<file path="config.mk">
export PLATFORM = asap7
export DESIGN_NAME = s3_wr_arbiter
export DESIGN_NICKNAME = d
export VERILOG_FILES = /design/src/rtl/s3_wr_arbiter.sv
export SDC_FILE = /design/constraint.sdc
export NUM_CORES = 1
export LEC_CHECK = 0
export ABC_AREA = 1
export BUFFER_PORTS_ARGS = -buffer_cell BUFx2_ASAP7_75t_R
export CAP_MARGIN = 10
export CORE_MARGIN = 1
export CORE_UTILIZATION = 40
export CORNER = TC
export CTS_BUF_LIST = BUFx8_ASAP7_75t_R BUFx16f_ASAP7_75t_R
export CTS_CLUSTER_SIZE = 12
export DETAILED_ROUTE_END_ITERATION = 8
export PLACE_DENSITY = 0.7
export SYNTH_ARGS = -nofsm -noshare
export SYNTH_HDL_FRONTEND = slang
export SYNTH_SLANG_ARGS = --single-unit
</file>
<file path="constraint.sdc">
# times in ps, capacitances in fF
create_clock -name ACLK -period 260 [get_ports ACLK]
set_input_delay 13 -clock ACLK [delete_from_list [all_inputs] [get_ports ACLK]]
set_output_delay 13 -clock ACLK [all_outputs]
set_load 2 [all_outputs]
</file>
<file path="src/rtl/s3_wr_arbiter.sv">
`default_nettype none
// ============================================================================
//  Module   : s3_wr_arbiter
//  Brief    : Slave-3 write-path arbiter. Round-robin AW grant among the
//             masters, then in-order W-mux and B-demux steering through two
//             small index FIFOs. Control only; payload muxing is external.
//  Options  : S3_WR_ARB_QOS_EN - adds m_awqos; highest QoS wins, ties are
//             broken round-robin from the pointer.
//  Revision : 1.0  initial release
// ============================================================================
module s3_wr_arbiter #(
    parameter int NUM_MASTERS     = 4,
    parameter int SEL_W           = 2,
    parameter int MAX_OUTSTANDING = 4
) (
    input  logic                               ACLK,
    input  logic                               ARESET,
    input  logic [NUM_MASTERS-1:0]             m_awvalid,
`ifdef S3_WR_ARB_QOS_EN
    input  logic [NUM_MASTERS*4-1:0]           m_awqos,
`endif
    output logic [NUM_MASTERS-1:0]             m_awready,
    output logic                               s_awvalid,
    input  logic                               s_awready,
    output logic [SEL_W-1:0]                   aw_sel,
    output logic [SEL_W-1:0]                   w_sel,
    output logic                               w_sel_valid,
    input  logic                               s_wvalid,
    input  logic                               s_wready,
    input  logic                               s_wlast,
    output logic [SEL_W-1:0]                   b_sel,
    output logic                               b_sel_valid,
    input  logic                               s_bvalid,
    input  logic                               s_bready,
    output logic [$clog2(MAX_OUTSTANDING):0]   outstanding
);

    localparam int c_PTR_W = $clog2(MAX_OUTSTANDING);
    localparam int c_CNT_W = c_PTR_W + 1;

    localparam logic [SEL_W:0]     c_NUM_M = (SEL_W+1)'(NUM_MASTERS);
    localparam logic [SEL_W-1:0]   c_LAST  = SEL_W'(NUM_MASTERS - 1);
    localparam logic [c_CNT_W-1:0] c_MAX   = c_CNT_W'(MAX_OUTSTANDING);

    typedef enum logic [0:0] {
        IDLE = 1'b0,
        ADDR = 1'b1
    } state_t;

    state_t             state_q, state_d;
    logic [SEL_W-1:0]   aw_sel_q, aw_sel_d;
    logic [SEL_W-1:0]   ptr_q, ptr_d;
    logic [c_CNT_W-1:0] outstanding_q;

    logic [NUM_MASTERS-1:0] w_elig;
    logic                   w_win_found;
    logic [SEL_W-1:0]       w_win_idx;
    logic [SEL_W:0]         w_cand_sum;
    logic [SEL_W-1:0]       w_cand;
    logic                   w_aw_hs;

    // W-side index FIFO: master order of accepted addresses awaiting WLAST
    logic [SEL_W-1:0]   wf_mem_q [MAX_OUTSTANDING];
    logic [c_PTR_W-1:0] wf_wr_q, wf_rd_q;
    logic [c_CNT_W-1:0] wf_cnt_q;
    logic               w_wf_push, w_wf_pop, w_wf_nempty;

    // B-side index FIFO: master order of completed bursts awaiting BRESP
    logic [SEL_W-1:0]   bf_mem_q [MAX_OUTSTANDING];
    logic [c_PTR_W-1:0] bf_wr_q, bf_rd_q;
    logic [c_CNT_W-1:0] bf_cnt_q;
    logic               w_bf_push, w_bf_pop, w_bf_nempty;

`ifdef S3_WR_ARB_QOS_EN
    logic [3:0] w_max_qos;

    // Only requesters at the highest requested QoS level are eligible
    always_comb begin
        w_max_qos = 4'd0;
        w_elig    = '0;
        for (int i = 0; i < NUM_MASTERS; i++) begin
            if (m_awvalid[i] && (m_awqos[i*4 +: 4] > w_max_qos)) begin
                w_max_qos = m_awqos[i*4 +: 4];
            end
        end
        for (int i = 0; i < NUM_MASTERS; i++) begin
            w_elig[i] = m_awvalid[i] && (m_awqos[i*4 +: 4] == w_max_qos);
        end
    end
`else
    assign w_elig = m_awvalid;
`endif

    // Round-robin search: first eligible requester at or after the pointer
    always_comb begin
        w_win_found = 1'b0;
        w_win_idx   = '0;
        w_cand_sum  = '0;
        w_cand      = '0;
        for (int k = 0; k < NUM_MASTERS; k++) begin
            w_cand_sum = {1'b0, ptr_q} + (SEL_W+1)'(k);
            if (w_cand_sum >= c_NUM_M) begin
                w_cand_sum = w_cand_sum - c_NUM_M;
            end
            w_cand = w_cand_sum[SEL_W-1:0];
            if (!w_win_found && w_elig[w_cand]) begin
                w_win_found = 1'b1;
                w_win_idx   = w_cand;
            end
        end
    end

    // FSM state, registered grant and round-robin pointer
    always_ff @(posedge ACLK) begin
        if (ARESET) begin
            state_q  <= IDLE;
            aw_sel_q <= '0;
            ptr_q    <= '0;
        end else begin
            state_q  <= state_d;
            aw_sel_q <= aw_sel_d;
            ptr_q    <= ptr_d;
        end
    end

    // Next-state: grant from IDLE when a slot is free, hold grant until AWREADY
    always_comb begin
        state_d  = state_q;
        aw_sel_d = aw_sel_q;
        ptr_d    = ptr_q;
        w_aw_hs  = 1'b0;
        case (state_q)
            IDLE: begin
                if (w_win_found && (outstanding_q < c_MAX)) begin
                    state_d  = ADDR;
                    aw_sel_d = w_win_idx;
                end
            end
            ADDR: begin
                if (s_awready) begin
                    w_aw_hs = 1'b1;
                    state_d = IDLE;
                    ptr_d   = (aw_sel_q == c_LAST) ? '0 : aw_sel_q + SEL_W'(1);
                end
            end
            default: state_d = IDLE;
        endcase
    end

    assign s_awvalid = (state_q == ADDR);
    assign aw_sel    = aw_sel_q;
    assign m_awready = (state_q == ADDR && s_awready) ? (NUM_MASTERS'(1) << aw_sel_q) : '0;

    // W FIFO control; a beat without WLAST leaves the head in place
    assign w_wf_nempty = (wf_cnt_q != '0);
    assign w_wf_push   = w_aw_hs;
    assign w_wf_pop    = s_wvalid && s_wready && s_wlast && w_wf_nempty;

    // W FIFO storage
    always_ff @(posedge ACLK) begin
        if (w_wf_push) begin
            wf_mem_q[wf_wr_q] <= aw_sel_q;
        end
    end

    // W FIFO pointers and occupancy
    always_ff @(posedge ACLK) begin
        if (ARESET) begin
            wf_wr_q  <= '0;
            wf_rd_q  <= '0;
            wf_cnt_q <= '0;
        end else begin
            if (w_wf_push) wf_wr_q <= wf_wr_q + c_PTR_W'(1);
            if (w_wf_pop)  wf_rd_q <= wf_rd_q + c_PTR_W'(1);
            case ({w_wf_push, w_wf_pop})
                2'b10:   wf_cnt_q <= wf_cnt_q + c_CNT_W'(1);
                2'b01:   wf_cnt_q <= wf_cnt_q - c_CNT_W'(1);
                default: wf_cnt_q <= wf_cnt_q;
            endcase
        end
    end

    assign w_sel_valid = w_wf_nempty;
    assign w_sel       = w_wf_nempty ? wf_mem_q[wf_rd_q] : '0;

    // B FIFO control; BVALID with nothing pending is ignored
    assign w_bf_nempty = (bf_cnt_q != '0);
    assign w_bf_push   = w_wf_pop;
    assign w_bf_pop    = s_bvalid && s_bready && w_bf_nempty;

    // B FIFO storage
    always_ff @(posedge ACLK) begin
        if (w_bf_push) begin
            bf_mem_q[bf_wr_q] <= wf_mem_q[wf_rd_q];
        end
    end

    // B FIFO pointers and occupancy
    always_ff @(posedge ACLK) begin
        if (ARESET) begin
            bf_wr_q  <= '0;
            bf_rd_q  <= '0;
            bf_cnt_q <= '0;
        end else begin
            if (w_bf_push) bf_wr_q <= bf_wr_q + c_PTR_W'(1);
            if (w_bf_pop)  bf_rd_q <= bf_rd_q + c_PTR_W'(1);
            case ({w_bf_push, w_bf_pop})
                2'b10:   bf_cnt_q <= bf_cnt_q + c_CNT_W'(1);
                2'b01:   bf_cnt_q <= bf_cnt_q - c_CNT_W'(1);
                default: bf_cnt_q <= bf_cnt_q;
            endcase
        end
    end

    assign b_sel_valid = w_bf_nempty;
    assign b_sel       = w_bf_nempty ? bf_mem_q[bf_rd_q] : '0;

    // Outstanding writes: +1 on AW accept, -1 on B completion
    always_ff @(posedge ACLK) begin
        if (ARESET) begin
            outstanding_q <= '0;
        end else begin
            case ({w_aw_hs, w_bf_pop})
                2'b10:   outstanding_q <= outstanding_q + c_CNT_W'(1);
                2'b01:   outstanding_q <= outstanding_q - c_CNT_W'(1);
                default: outstanding_q <= outstanding_q;
            endcase
        end
    end

    assign outstanding = outstanding_q;

endmodule
`default_nettype wire

</file>
==> results of run 1 <==
==> where the power goes <==
group	switching (mW)	total (mW)	internal, mW
clock network	0.0623	0.142	0.0800
logic	0.0963	0.181	0.0844
registers	0.0212	0.259	0.238
==> cells by family (layout without fill, tap and decap cells) <==
family                    Yosys count  after routing  synth area share
and+or+nand+nor                   115            115             0.339
DFF                                42             42             0.363
xor gates and xnor gates            2              2            0.0104
buffers and inverters              36             80            0.0614
AOI/OAI and AO/OA                  72             72             0.226
==> worst max-delay path, cell delays in order, from the launching register on <==
cell and delay (ps):
DFFHQNx1 62, BUFx6f 26, AO21x1 20, AO21x1 27, NAND2x2 17, AND2x2 21
BUFx2 20
==> sequential cells by signal, summed over array words and instances (netlist names), named ones only <==
| signal | count |
|---|---|
| wf_wr_q | 2 |
| bf_rd_q | 2 |
| s_awvalid | 1 |
| aw_sel | 2 |
| wf_rd_q | 2 |
| bf_cnt_q | 3 |
| wf_mem_q | 8 |
| bf_wr_q | 2 |
| bf_mem_q | 8 |
| outstanding | 3 |
| ptr_q | 2 |
| wf_cnt_q | 3 |
==> timing repair <==
action | CTS | global route
setup buffers | 2 | 1
endpoints found under the hold margin | 2 | 0
setup endpoints to repair | 2 | 1
gates resized for setup | 2 | 0
pin swaps | 3 | 1
hold buffers | 1 | 0
==> area by class of cell <==
cell class / count / area [um2]
Multi-Input combinational cell: 189 / 19.4
Clock buffer: 6 / 1.05
Tap cell: 66 / 1.92
Clock inverter: 2 / 0.102
Timing Repair Buffer: 39 / 3.12
Sequential cell: 42 / 12.2
Inverter: 33 / 1.68
Fill cell: 417 / 41.7
==> Yosys cell counts <==
master	count
INVx1	28
INVx2	2
NAND2x2	7
OR3x2	1
OA21x2	9
INVx4	2
NAND2x1	27
NOR2x2	10
OR2x2	1
OAI22x1	2
DFFHQNx1	42
BUFx2	2
AND2x2	13
OR2x4	1
AOI21x1	9
NAND3x1	1
AO21x1	33
AND3x1	18
NAND3x2	1
INVx8	1
AND2x4	1
NOR2x1	31
OAI21x1	13
XOR2x1	1
XNOR2x1	1
BUFx12f	1
OA211x2	2
AO22x1	1
AOI221x1	2
OR3x1	3
AOI211x1	1
==> through the flow <==
| step | instance area (um2) | hold WS [ps] | power, mW | utilization |
|---|---|---|---|---|
| after floorplan | 33.7 | 33.3 | 0.409 | - |
| after global placement | 38.0 | 37.7 | 0.440 | 0.467 |
| after detailed placement | 38.0 | 37.6 | 0.441 | 0.467 |
| after CTS | 39.5 | 0.454 | 0.583 | 0.486 |
| after global routing | 39.6 | 1.08 | 0.601 | 0.487 |
| final | 39.6 | 0.927 | 0.582 | 0.487 |
==> layer usage <==
metal | wire, um | part of all wire | up-vias | GRT usage
M1 | - | - | 952 | -
M2 | 204 | 0.40 | 1148 | 0.116
M3 | 242 | 0.48 | 76 | 0.109
M4 | 39 | 0.077 | 21 | 0.0227
M5 | 20 | 0.039 | 0 | 0.0185
M6 | 0 | 0 | 0 | 0
M7 | 0 | 0 | - | 0
==> worst max-delay path by stage <==
stage / endpoint / slack (ps) / from / cells after the start
6_report: w_sel[1] / 7 / flop / 6
4_1_cts: w_sel[1] / 1 / flop / 6
5_1_grt: w_sel[1] / 0.4 / flop / 6
3_3_place_gp: s_awvalid / 15 / ptr_q[0] / 10
2_1_floorplan: outstanding[2] / 14 / bf_cnt_q[0] / 9
3_5_place_dp: s_awvalid / 13 / ptr_q[0] / 10
==> flow_summary_export.csv, run 1 <==
group,metric,value,unit
hold_path,holdPathStages,3,
routing,routedWlPerCell,1.35,um
cells_and_area,area.growth.synth_to_final,17.4,%
sta,finalSetupViolCount,0,
synthesis,synth-seq-area-share,0.363,
setup_path,critical_path_peak_fanout,4,
cells_and_area,commonest_non_fill_non_tap_cell_in_the_layout,"DFFHQNx1",
cts,max-clock-path-buffers,2,
synthesis,synthDominantAreaCellType,"DFFHQNx1",
synthesis,synth.avg_cell_area,0.126,um2
synthesis,post-synth-top-area-fraction,0.363,
sta,maxSlewHeadroom,0.765,
setup_path,cp_data_arrival_time,240,ps
cts,cts_sinks,42,
floorplan,placement_rows,33,
cells_and_area,most-common-layout-cells,"DFFHQNx1, AO21x1, NOR2x1",
sta,layout_setup_ws,6.64,ps
sta,finalClockSkew,2.40,ps
synthesis,synth_cells,267,
routing,postRouteWirelength,508,um
status,status,"completed",
sta,final_layout_setup_total_negative_slack,0,ps
grt,all_layer_gr_usage,0.0546,
cts,cts-htree-levels,2,
routing,drc,0,
grt,first_global_vias,2127,
cells_and_area,stdcell_count,377,
synthesis,synth_area,33.7,um2
sta,timing.final.hold_violations,0,
cells_and_area,layout-drive-gt1-share,0.318,
cts,tritoncts_clock_tree,"built",
grt,overflow,0,
sta,final_period_minus_worst_setup_slack,253,ps
hold_path,min_from,"s_awready",
hold_path,whs_endpoint,"wf_wr_q[0]",
power,worst_ir_drop_vdd,4.11,mV
synthesis,synth.area.top_cells,"DFFHQNx1, AO21x1, NOR2x1",
sta,final_worst_path_cycle_share,0.974,
cells_and_area,finish.net_count,322,
floorplan,fp.dieH,11.2,um
synthesis,yosys_register_bits,42,
cts,clkLatencyLatePin,48,ps
routing,average_via_count_per_standard_cell,5.83,
synthesis,synth_fp_nets,279,
flow_run,cap_violations,0,
hold_path,worstHoldPathType,"input pin to flop",
placed_design,io_buffers,27,
setup_path,timing.reg2reg.setup_slack,16,ps
floorplan,coreArea,81.3,um2
setup_path,cp-start-kind,"flop",
cells_and_area,antenna-diode-count,0,
cts,clockRootBuffer,"BUFx8",
floorplan,dieArea,125,um2
synthesis,synth.distinct_cells,31,
floorplan,top_level_ports,28,
setup_path,ff2ff_path_depth,10,
sta,setup_repair_after_global_routing_missed_its_margin,"false",
placed_design,placed_instances,365,
setup_path,worstSetupPathType,"flop to primary output",
setup_path,setup.worst_path.end_class,"primary output",
routing,drtIter0Drc,19,
routing,detailroute.via_count,2197,
placed_design,dp_slack,13.2,ps
placed_design,place.gp.congestion,0.525,
routing,dr.pass1.iters,3,
grt,largest_net_degree_at_the_start_of_global_routing,19,
floorplan,fp.dieW,11.2,um
grt,grt_pass1_wl,889,um
cts,number_of_buffers_added_by_the_clock_tree_synthesis_step,5,
synthesis,synthesis.yosys.warnings,1,
floorplan,initial_core_util,0.415,
setup_path,crit_required,247,ps
power,cellLeakagePower,35.0,nW
power,cellPowerDensity,14700,mW/mm2
cts,cts.reportedPaths.clkPinSlew,16,ps
routing,antenna_left,0,
setup_path,timing.rr.start,"ptr_q[0]",
sta,finalMaxSlewViolations,0,
setup_path,rr_endpoint,"s_awvalid",
sta,timing.fmax,3.95,GHz
sta,worstMarginPinSlew,75.0,ps
placed_design,dpl.hpwl,408,um
(Power assumes the default switching activity.)
==> inputs of run 2 (changes only) <==
--- a/config.mk
+++ b/config.mk
@@ -9,12 +9,12 @@
 export BUFFER_PORTS_ARGS = -buffer_cell BUFx2_ASAP7_75t_R
 export CAP_MARGIN = 10
 export CORE_MARGIN = 1
-export CORE_UTILIZATION = 40
+export CORE_UTILIZATION = 49
 export CORNER = TC
 export CTS_BUF_LIST = BUFx8_ASAP7_75t_R BUFx16f_ASAP7_75t_R
 export CTS_CLUSTER_SIZE = 12
 export DETAILED_ROUTE_END_ITERATION = 8
-export PLACE_DENSITY = 0.7
+export PLACE_DENSITY = 0.8
 export SYNTH_ARGS = -nofsm -noshare
 export SYNTH_HDL_FRONTEND = slang
 export SYNTH_SLANG_ARGS = --single-unit
==> flow_summary_export.csv, run 2 (synthesis results as in run 1) <==
group,metric,value,unit
cells_and_area,fin_util,0.596,
hold_path,holdPathStages,4,
setup_path,cp-start-kind,"flop",
setup_path,critical_path_peak_fanout,4,
floorplan,initial_core_util,0.504,
cts,max-clock-path-buffers,2,
setup_path,crit_required,247,ps
sta,final_period_minus_worst_setup_slack,252,ps
hold_path,worstHoldPathType,"input pin to flop",
routing,dr.pass1.iters,2,
grt,largest_net_degree_at_the_start_of_global_routing,19,
power,power.total,0.615,mW
hold_path,min_from,"ARESET",
cts,tritoncts_clock_tree,"built",
floorplan,top_level_ports,28,
floorplan,coreArea,66.9,um2
setup_path,setup.worst_path.end_class,"primary output",
setup_path,cp_data_arrival_time,239,ps
routing,detailroute.via_count,2181,
cells_and_area,multi_input_combinational_cell_area,19.4,um2
cells_and_area,finish.net_count,326,
grt,grt_busiest_layer,"M3",
cells_and_area,most-common-layout-cells,"DFFHQNx1, AO21x1, NOR2x1",
power,cellPowerDensity,15400,mW/mm2
power,worst_ir_drop_vdd,4.44,mV
sta,timing.fmax,3.96,GHz
cts,post_cts_resized,0,
placed_design,io_buffers,27,
routing,drc,0,
grt,grt_pass1_wl,897,um
grt,globalRoutem4Util,0.0221,
cells_and_area,largestRegisters,"bf_mem_q (8), wf_mem_q (8)",
cells_and_area,area.growth.synth_to_final,18.3,%
grt,first_global_vias,2162,
cts,cts_sinks,42,
cells_and_area,layout-drive-gt1-share,0.324,
setup_path,ff2ff_path_depth,10,
grt,use_m2,0.130,
sta,final_worst_path_cycle_share,0.971,
routing,routedWlPerCell,1.41,um
grt,all_layer_gr_usage,0.0634,
sta,finalClockSkew,2.85,ps
power,cellLeakagePower,35.6,nW
placed_design,place.gp.congestion,0.530,
cts,clockRootBuffer,"BUFx8",
flow_run,cap_violations,0,
cells_and_area,fill_cells,354,
setup_path,rr_endpoint,"s_awvalid",
placed_design,placed_instances,359,
sta,timing.final.hold_violations,0,
cts,number_of_buffers_added_by_the_clock_tree_synthesis_step,5,
sta,final_layout_setup_total_negative_slack,0,ps
routing,drtIter0Drc,25,
floorplan,placement_rows,30,
floorplan,fp.dieW,10.3,um
cells_and_area,commonest_non_fill_non_tap_cell_in_the_layout,"DFFHQNx1",
cells_and_area,antenna-diode-count,0,
setup_path,worstSetupPathType,"flop to primary output",
routing,average_via_count_per_standard_cell,5.82,
status,status,"completed",
grt,overflow,0,
sta,finalSetupViolCount,0,
sta,maxSlewHeadroom,0.759,
setup_path,timing.rr.start,"ptr_q[0]",
cts,cts-htree-levels,2,
sta,worstMarginPinSlew,77.2,ps
floorplan,fp.dieH,10.3,um
routing,postRouteWirelength,529,um
floorplan,dieArea,106,um2
sta,finalMaxSlewViolations,0,
setup_path,timing.reg2reg.setup_slack,13,ps
hold_path,whs_endpoint,"wf_cnt_q[0]",
placed_design,dpl.hpwl,408,um
cells_and_area,stdcell_count,375,
sta,setup_repair_after_global_routing_missed_its_margin,"false",
cts,clkLatencyLatePin,49,ps
routing,antenna_left,0,
grt,global_route.usage.m3,0.133,
cts,cts.reportedPaths.clkPinSlew,17,ps
cells_and_area,seqCellArea,12.2,um2
[run 2: power by group]
part	switching, mW	internal, mW
clock	0.0679	0.105
combinational	0.0969	0.0859
sequential	0.0218	0.238
total	0.187	0.429
[run 2: final cells by class]
| type | instances | share of cell area |
|---|---|---|
| clock buffer | 7 | 0.0344 |
| clock inverter | 1 | 0.00146 |
| inverter | 33 | 0.0417 |
| multi-input combinational | 189 | 0.486 |
| sequential | 42 | 0.307 |
| tap | 60 | 0.0439 |
| timing repair buffer | 43 | 0.0849 |
[run 2: metal layers]
layer	routed length [um]	vias to the layer above
M5	19	0
M7	0	-
M1	-	960
M3	271	72
M4	29	22
M2	209	1127
M6	0	0
[run 2: how the worst max path moves through the flow]
stage                      from  depth (start not counted)              to  slack, ps
finish                     flop                          6        w_sel[0]          8
global route           ptr_q[0]                         10       s_awvalid          1
CTS                        flop                          6        w_sel[0]          3
detailed placement  bf_cnt_q[1]                          9  outstanding[2]         12
global placement    bf_cnt_q[1]                          9  outstanding[2]         16
floorplan           bf_cnt_q[0]                          9  outstanding[2]         14
[run 2: critical path, stage by stage, from the launching register on]
cell,delay (ps)
DFFHQNx1,56
INVx1,19
AO21x1,25
AO21x1,23
NAND2x1,22
AND2x2,25
BUFx2,20
[run 2: per-stage QoR]
stage                     setup slack [ps]  hold slack (ps)  cell area, um2
after detailed placement              11.6             37.8            37.8
final                                 7.54             14.0            39.9
after global routing                  1.24             16.2            39.9
after floorplan                       13.8             33.3            33.7
after global placement                15.8             38.1            37.8
after CTS                             2.86             14.4            39.6
[run 2: what timing repair did]
item	CTS	global route
pin swaps	0	2
endpoints found under the setup margin	2	2
hold endpoints to repair	3	0
cloned	0	0
setup buffers	2	3
hold buffers	3	0
==> inputs of run 3 (changes only) <==
--- a/config.mk
+++ b/config.mk
@@ -12,7 +12,6 @@
 export CORE_UTILIZATION = 49
 export CORNER = TC
 export CTS_BUF_LIST = BUFx8_ASAP7_75t_R BUFx16f_ASAP7_75t_R
-export CTS_CLUSTER_SIZE = 12
 export DETAILED_ROUTE_END_ITERATION = 8
 export PLACE_DENSITY = 0.8
 export SYNTH_ARGS = -nofsm -noshare
==> constraint.sdc (replaced) <==
# times in ps, capacitances in fF
create_clock -name ACLK -period 285 [get_ports ACLK]
set_input_delay 14.25 -clock ACLK [delete_from_list [all_inputs] [get_ports ACLK]]
set_output_delay 14.25 -clock ACLK [all_outputs]
set_load 2 [all_outputs]
==> flow_summary_export.csv, run 3 (synthesis results as in run 1) <==
group,metric,value,unit
cells_and_area,most-common-layout-cells,"DFFHQNx1, AO21x1, NOR2x1",
cells_and_area,area.growth.synth_to_final,14.9,%
power,cellLeakagePower,33.6,nW
grt,global_route.usage.m3,0.124,
sta,setup_repair_after_global_routing_missed_its_margin,"false",
setup_path,critical-path-max-stage-delay,65,ps
grt,globalRoutem4Util,0.0195,
floorplan,fp.dieH,10.3,um
floorplan,dieArea,106,um2
routing,postRouteWirelength,506,um
setup_path,rr_endpoint,"bf_mem_q[3][1]",
cells_and_area,largestRegisters,"bf_mem_q (8), wf_mem_q (8)",
floorplan,coreArea,66.9,um2
routing,antenna_left,0,
hold_path,min_from,"ARESET",
power,power.combinational.fraction,0.286,
cts,max-clock-path-buffers,2,
cts,cts-htree-levels,2,
hold_path,worstHoldPathType,"input pin to flop",
power,seq_power_share,0.440,
flow_run,cap_violations,0,
setup_path,path_delay_family,"flip-flops",
status,status,"completed",
floorplan,placement_rows,30,
sta,final_layout_setup_total_negative_slack,0,ps
setup_path,timing.reg2reg.setup_slack,28,ps
cells_and_area,antenna-diode-count,0,
power,switching_pwr,0.167,mW
power,share_clk_of_total_power,0.273,
hold_path,whs_endpoint,"aw_sel[1]",
cts,cts_sinks,42,
routing,routedWlPerCell,1.39,um
placed_design,place.gp.congestion,0.528,
placed_design,dpl.hpwl,411,um
power,swShare,0.310,
cts,postCtsSetupBuffers,0,
setup_path,cpMostUsedCell,"AO21x1",
hold_path,holdPathStages,3,
grt,largest_net_degree_at_the_start_of_global_routing,14,
cells_and_area,layout-drive-gt1-share,0.296,
cts,number_of_buffers_added_by_the_clock_tree_synthesis_step,5,
setup_path,critical_path_peak_fanout,5,
sta,timing.final.hold_violations,0,
grt,overflow,0,
power,worst_ir_drop_vdd,3.18,mV
setup_path,worstSetupPathType,"flop to primary output",
setup_path,timing.rr.start,"wf_cnt_q[0]",
power,cellInternalPower,0.372,mW
sta,worstMarginPinSlew,79.8,ps
floorplan,initial_core_util,0.504,
sta,layout_setup_ws,13.4,ps
setup_path,slowest_stage,"DFFHQNx1",
cts,clkLatencyLatePin,49,ps
setup_path,cp-start-kind,"flop",
cells_and_area,commonest_non_fill_non_tap_cell_in_the_layout,"DFFHQNx1",
routing,dr.pass1.iters,2,
setup_path,cp_data_arrival_time,257,ps
grt,grt_pass1_wl,875,um
sta,timing.fmax,3.68,GHz
setup_path,crit_required,271,ps
cells_and_area,finish.net_count,315,
setup_path,ff2ff_path_depth,6,
routing,detailroute.via_count,2178,
grt,first_global_vias,2115,
cts,cts.reportedPaths.clkPinSlew,18,ps
sta,finalClockSkew,2.54,ps
sta,finalMaxSlewViolations,0,
placed_design,dp_slack,26.7,ps
sta,final_period_minus_worst_setup_slack,272,ps
cts,tritoncts_clock_tree,"built",
cells_and_area,layout.cell_area.non_filler,38.7,um2
setup_path,setup.worst_path.end_class,"primary output",
grt,grt_busiest_layer,"M2",
routing,drc,0,
routing,drtIter0Drc,19,
grt,all_layer_gr_usage,0.0614,
grt,use_m2,0.130,
floorplan,top_level_ports,28,
setup_path,cp_num_buf_inv,2,
cts,clockRootBuffer,"BUFx8",
sta,finalSetupViolCount,0,
placed_design,place_area,37.3,um2
floorplan,fp.dieW,10.3,um
sta,timing.hold.ws,1.44,ps
power,cellPowerDensity,13900,mW/mm2
sta,final_worst_path_cycle_share,0.953,
sta,maxSlewHeadroom,0.751,
placed_design,io_buffers,27,
setup_path,critical_path.cell_chain,"INVx1, AO21x1, AO21x1, NAND2x1, AND2x2, BUFx2",
routing,average_via_count_per_standard_cell,5.98,
==> run 3: cell count changes in the layout (fill, tap and decap cells not counted), sizes merged <==
cell / delta
BUF: -12
INV: +1
==> run 3: power by group through the flow <==
| stage | sequential, mW | clock (mW) | combinational [mW] |
|---|---|---|---|
| after global routing | 0.239 | 0.154 | 0.163 |
| final | 0.238 | 0.148 | 0.154 |
| after detailed placement | 0.244 | 0 | 0.155 |
| after CTS | 0.238 | 0.149 | 0.156 |
| after global placement | 0.244 | 0 | 0.153 |
| after floorplan | 0.241 | 0 | 0.132 |
==> run 3: repair_timing <==
item / in CTS / in global routing
hold buffers: 1 / 1
gates resized for setup: 0 / 0
endpoints found under the hold margin: 1 / 1
==> run 3: final cells by class <==
type / count / area, um2
fill: 349 / 28.2
multi-input combinational: 189 / 19.4
sequential: 42 / 12.2
timing repair buffer: 32 / 2.38
tap: 60 / 1.75
inverter: 33 / 1.66
clock buffer: 6 / 1.20
clock inverter: 2 / 0.117
==> run 3: routing by layer <==
metal | up-vias | wire length, um
M1 | 938 | -
M2 | 1146 | 206
M3 | 71 | 249
M4 | 23 | 30
M5 | 0 | 20
M6 | 0 | 0
M7 | - | 0
==> run 3: through the flow <==
step,util,std cells,power (mW)
after CTS,0.578,363,0.542
after global routing,0.579,364,0.556
after floorplan,-,267,0.374
after detailed placement,0.557,354,0.399
after global placement,0.557,354,0.397
final,0.579,364,0.540
==> run 3: tightest hold or removal path: cells and delay by family <==
| kind | cells | cell delay [ps] |
|---|---|---|
| buffers and inverters | 2 | 37 |
| AOI/OAI and AO/OA | 1 | 11 |
==> run 3: worst max path at each step <==
| stage | slack, ps | end | cells past startpoint |
|---|---|---|---|
| after floorplan | 39 | outstanding[2] | 9 |
| after global routing | 3 | w_sel[0] | 6 |
| after CTS | 11 | w_sel[0] | 6 |
| after detailed placement | 27 | bf_mem_q[3][1] | 6 |
| after global placement | 30 | outstanding[2] | 9 |
| final | 13 | w_sel[0] | 6 |
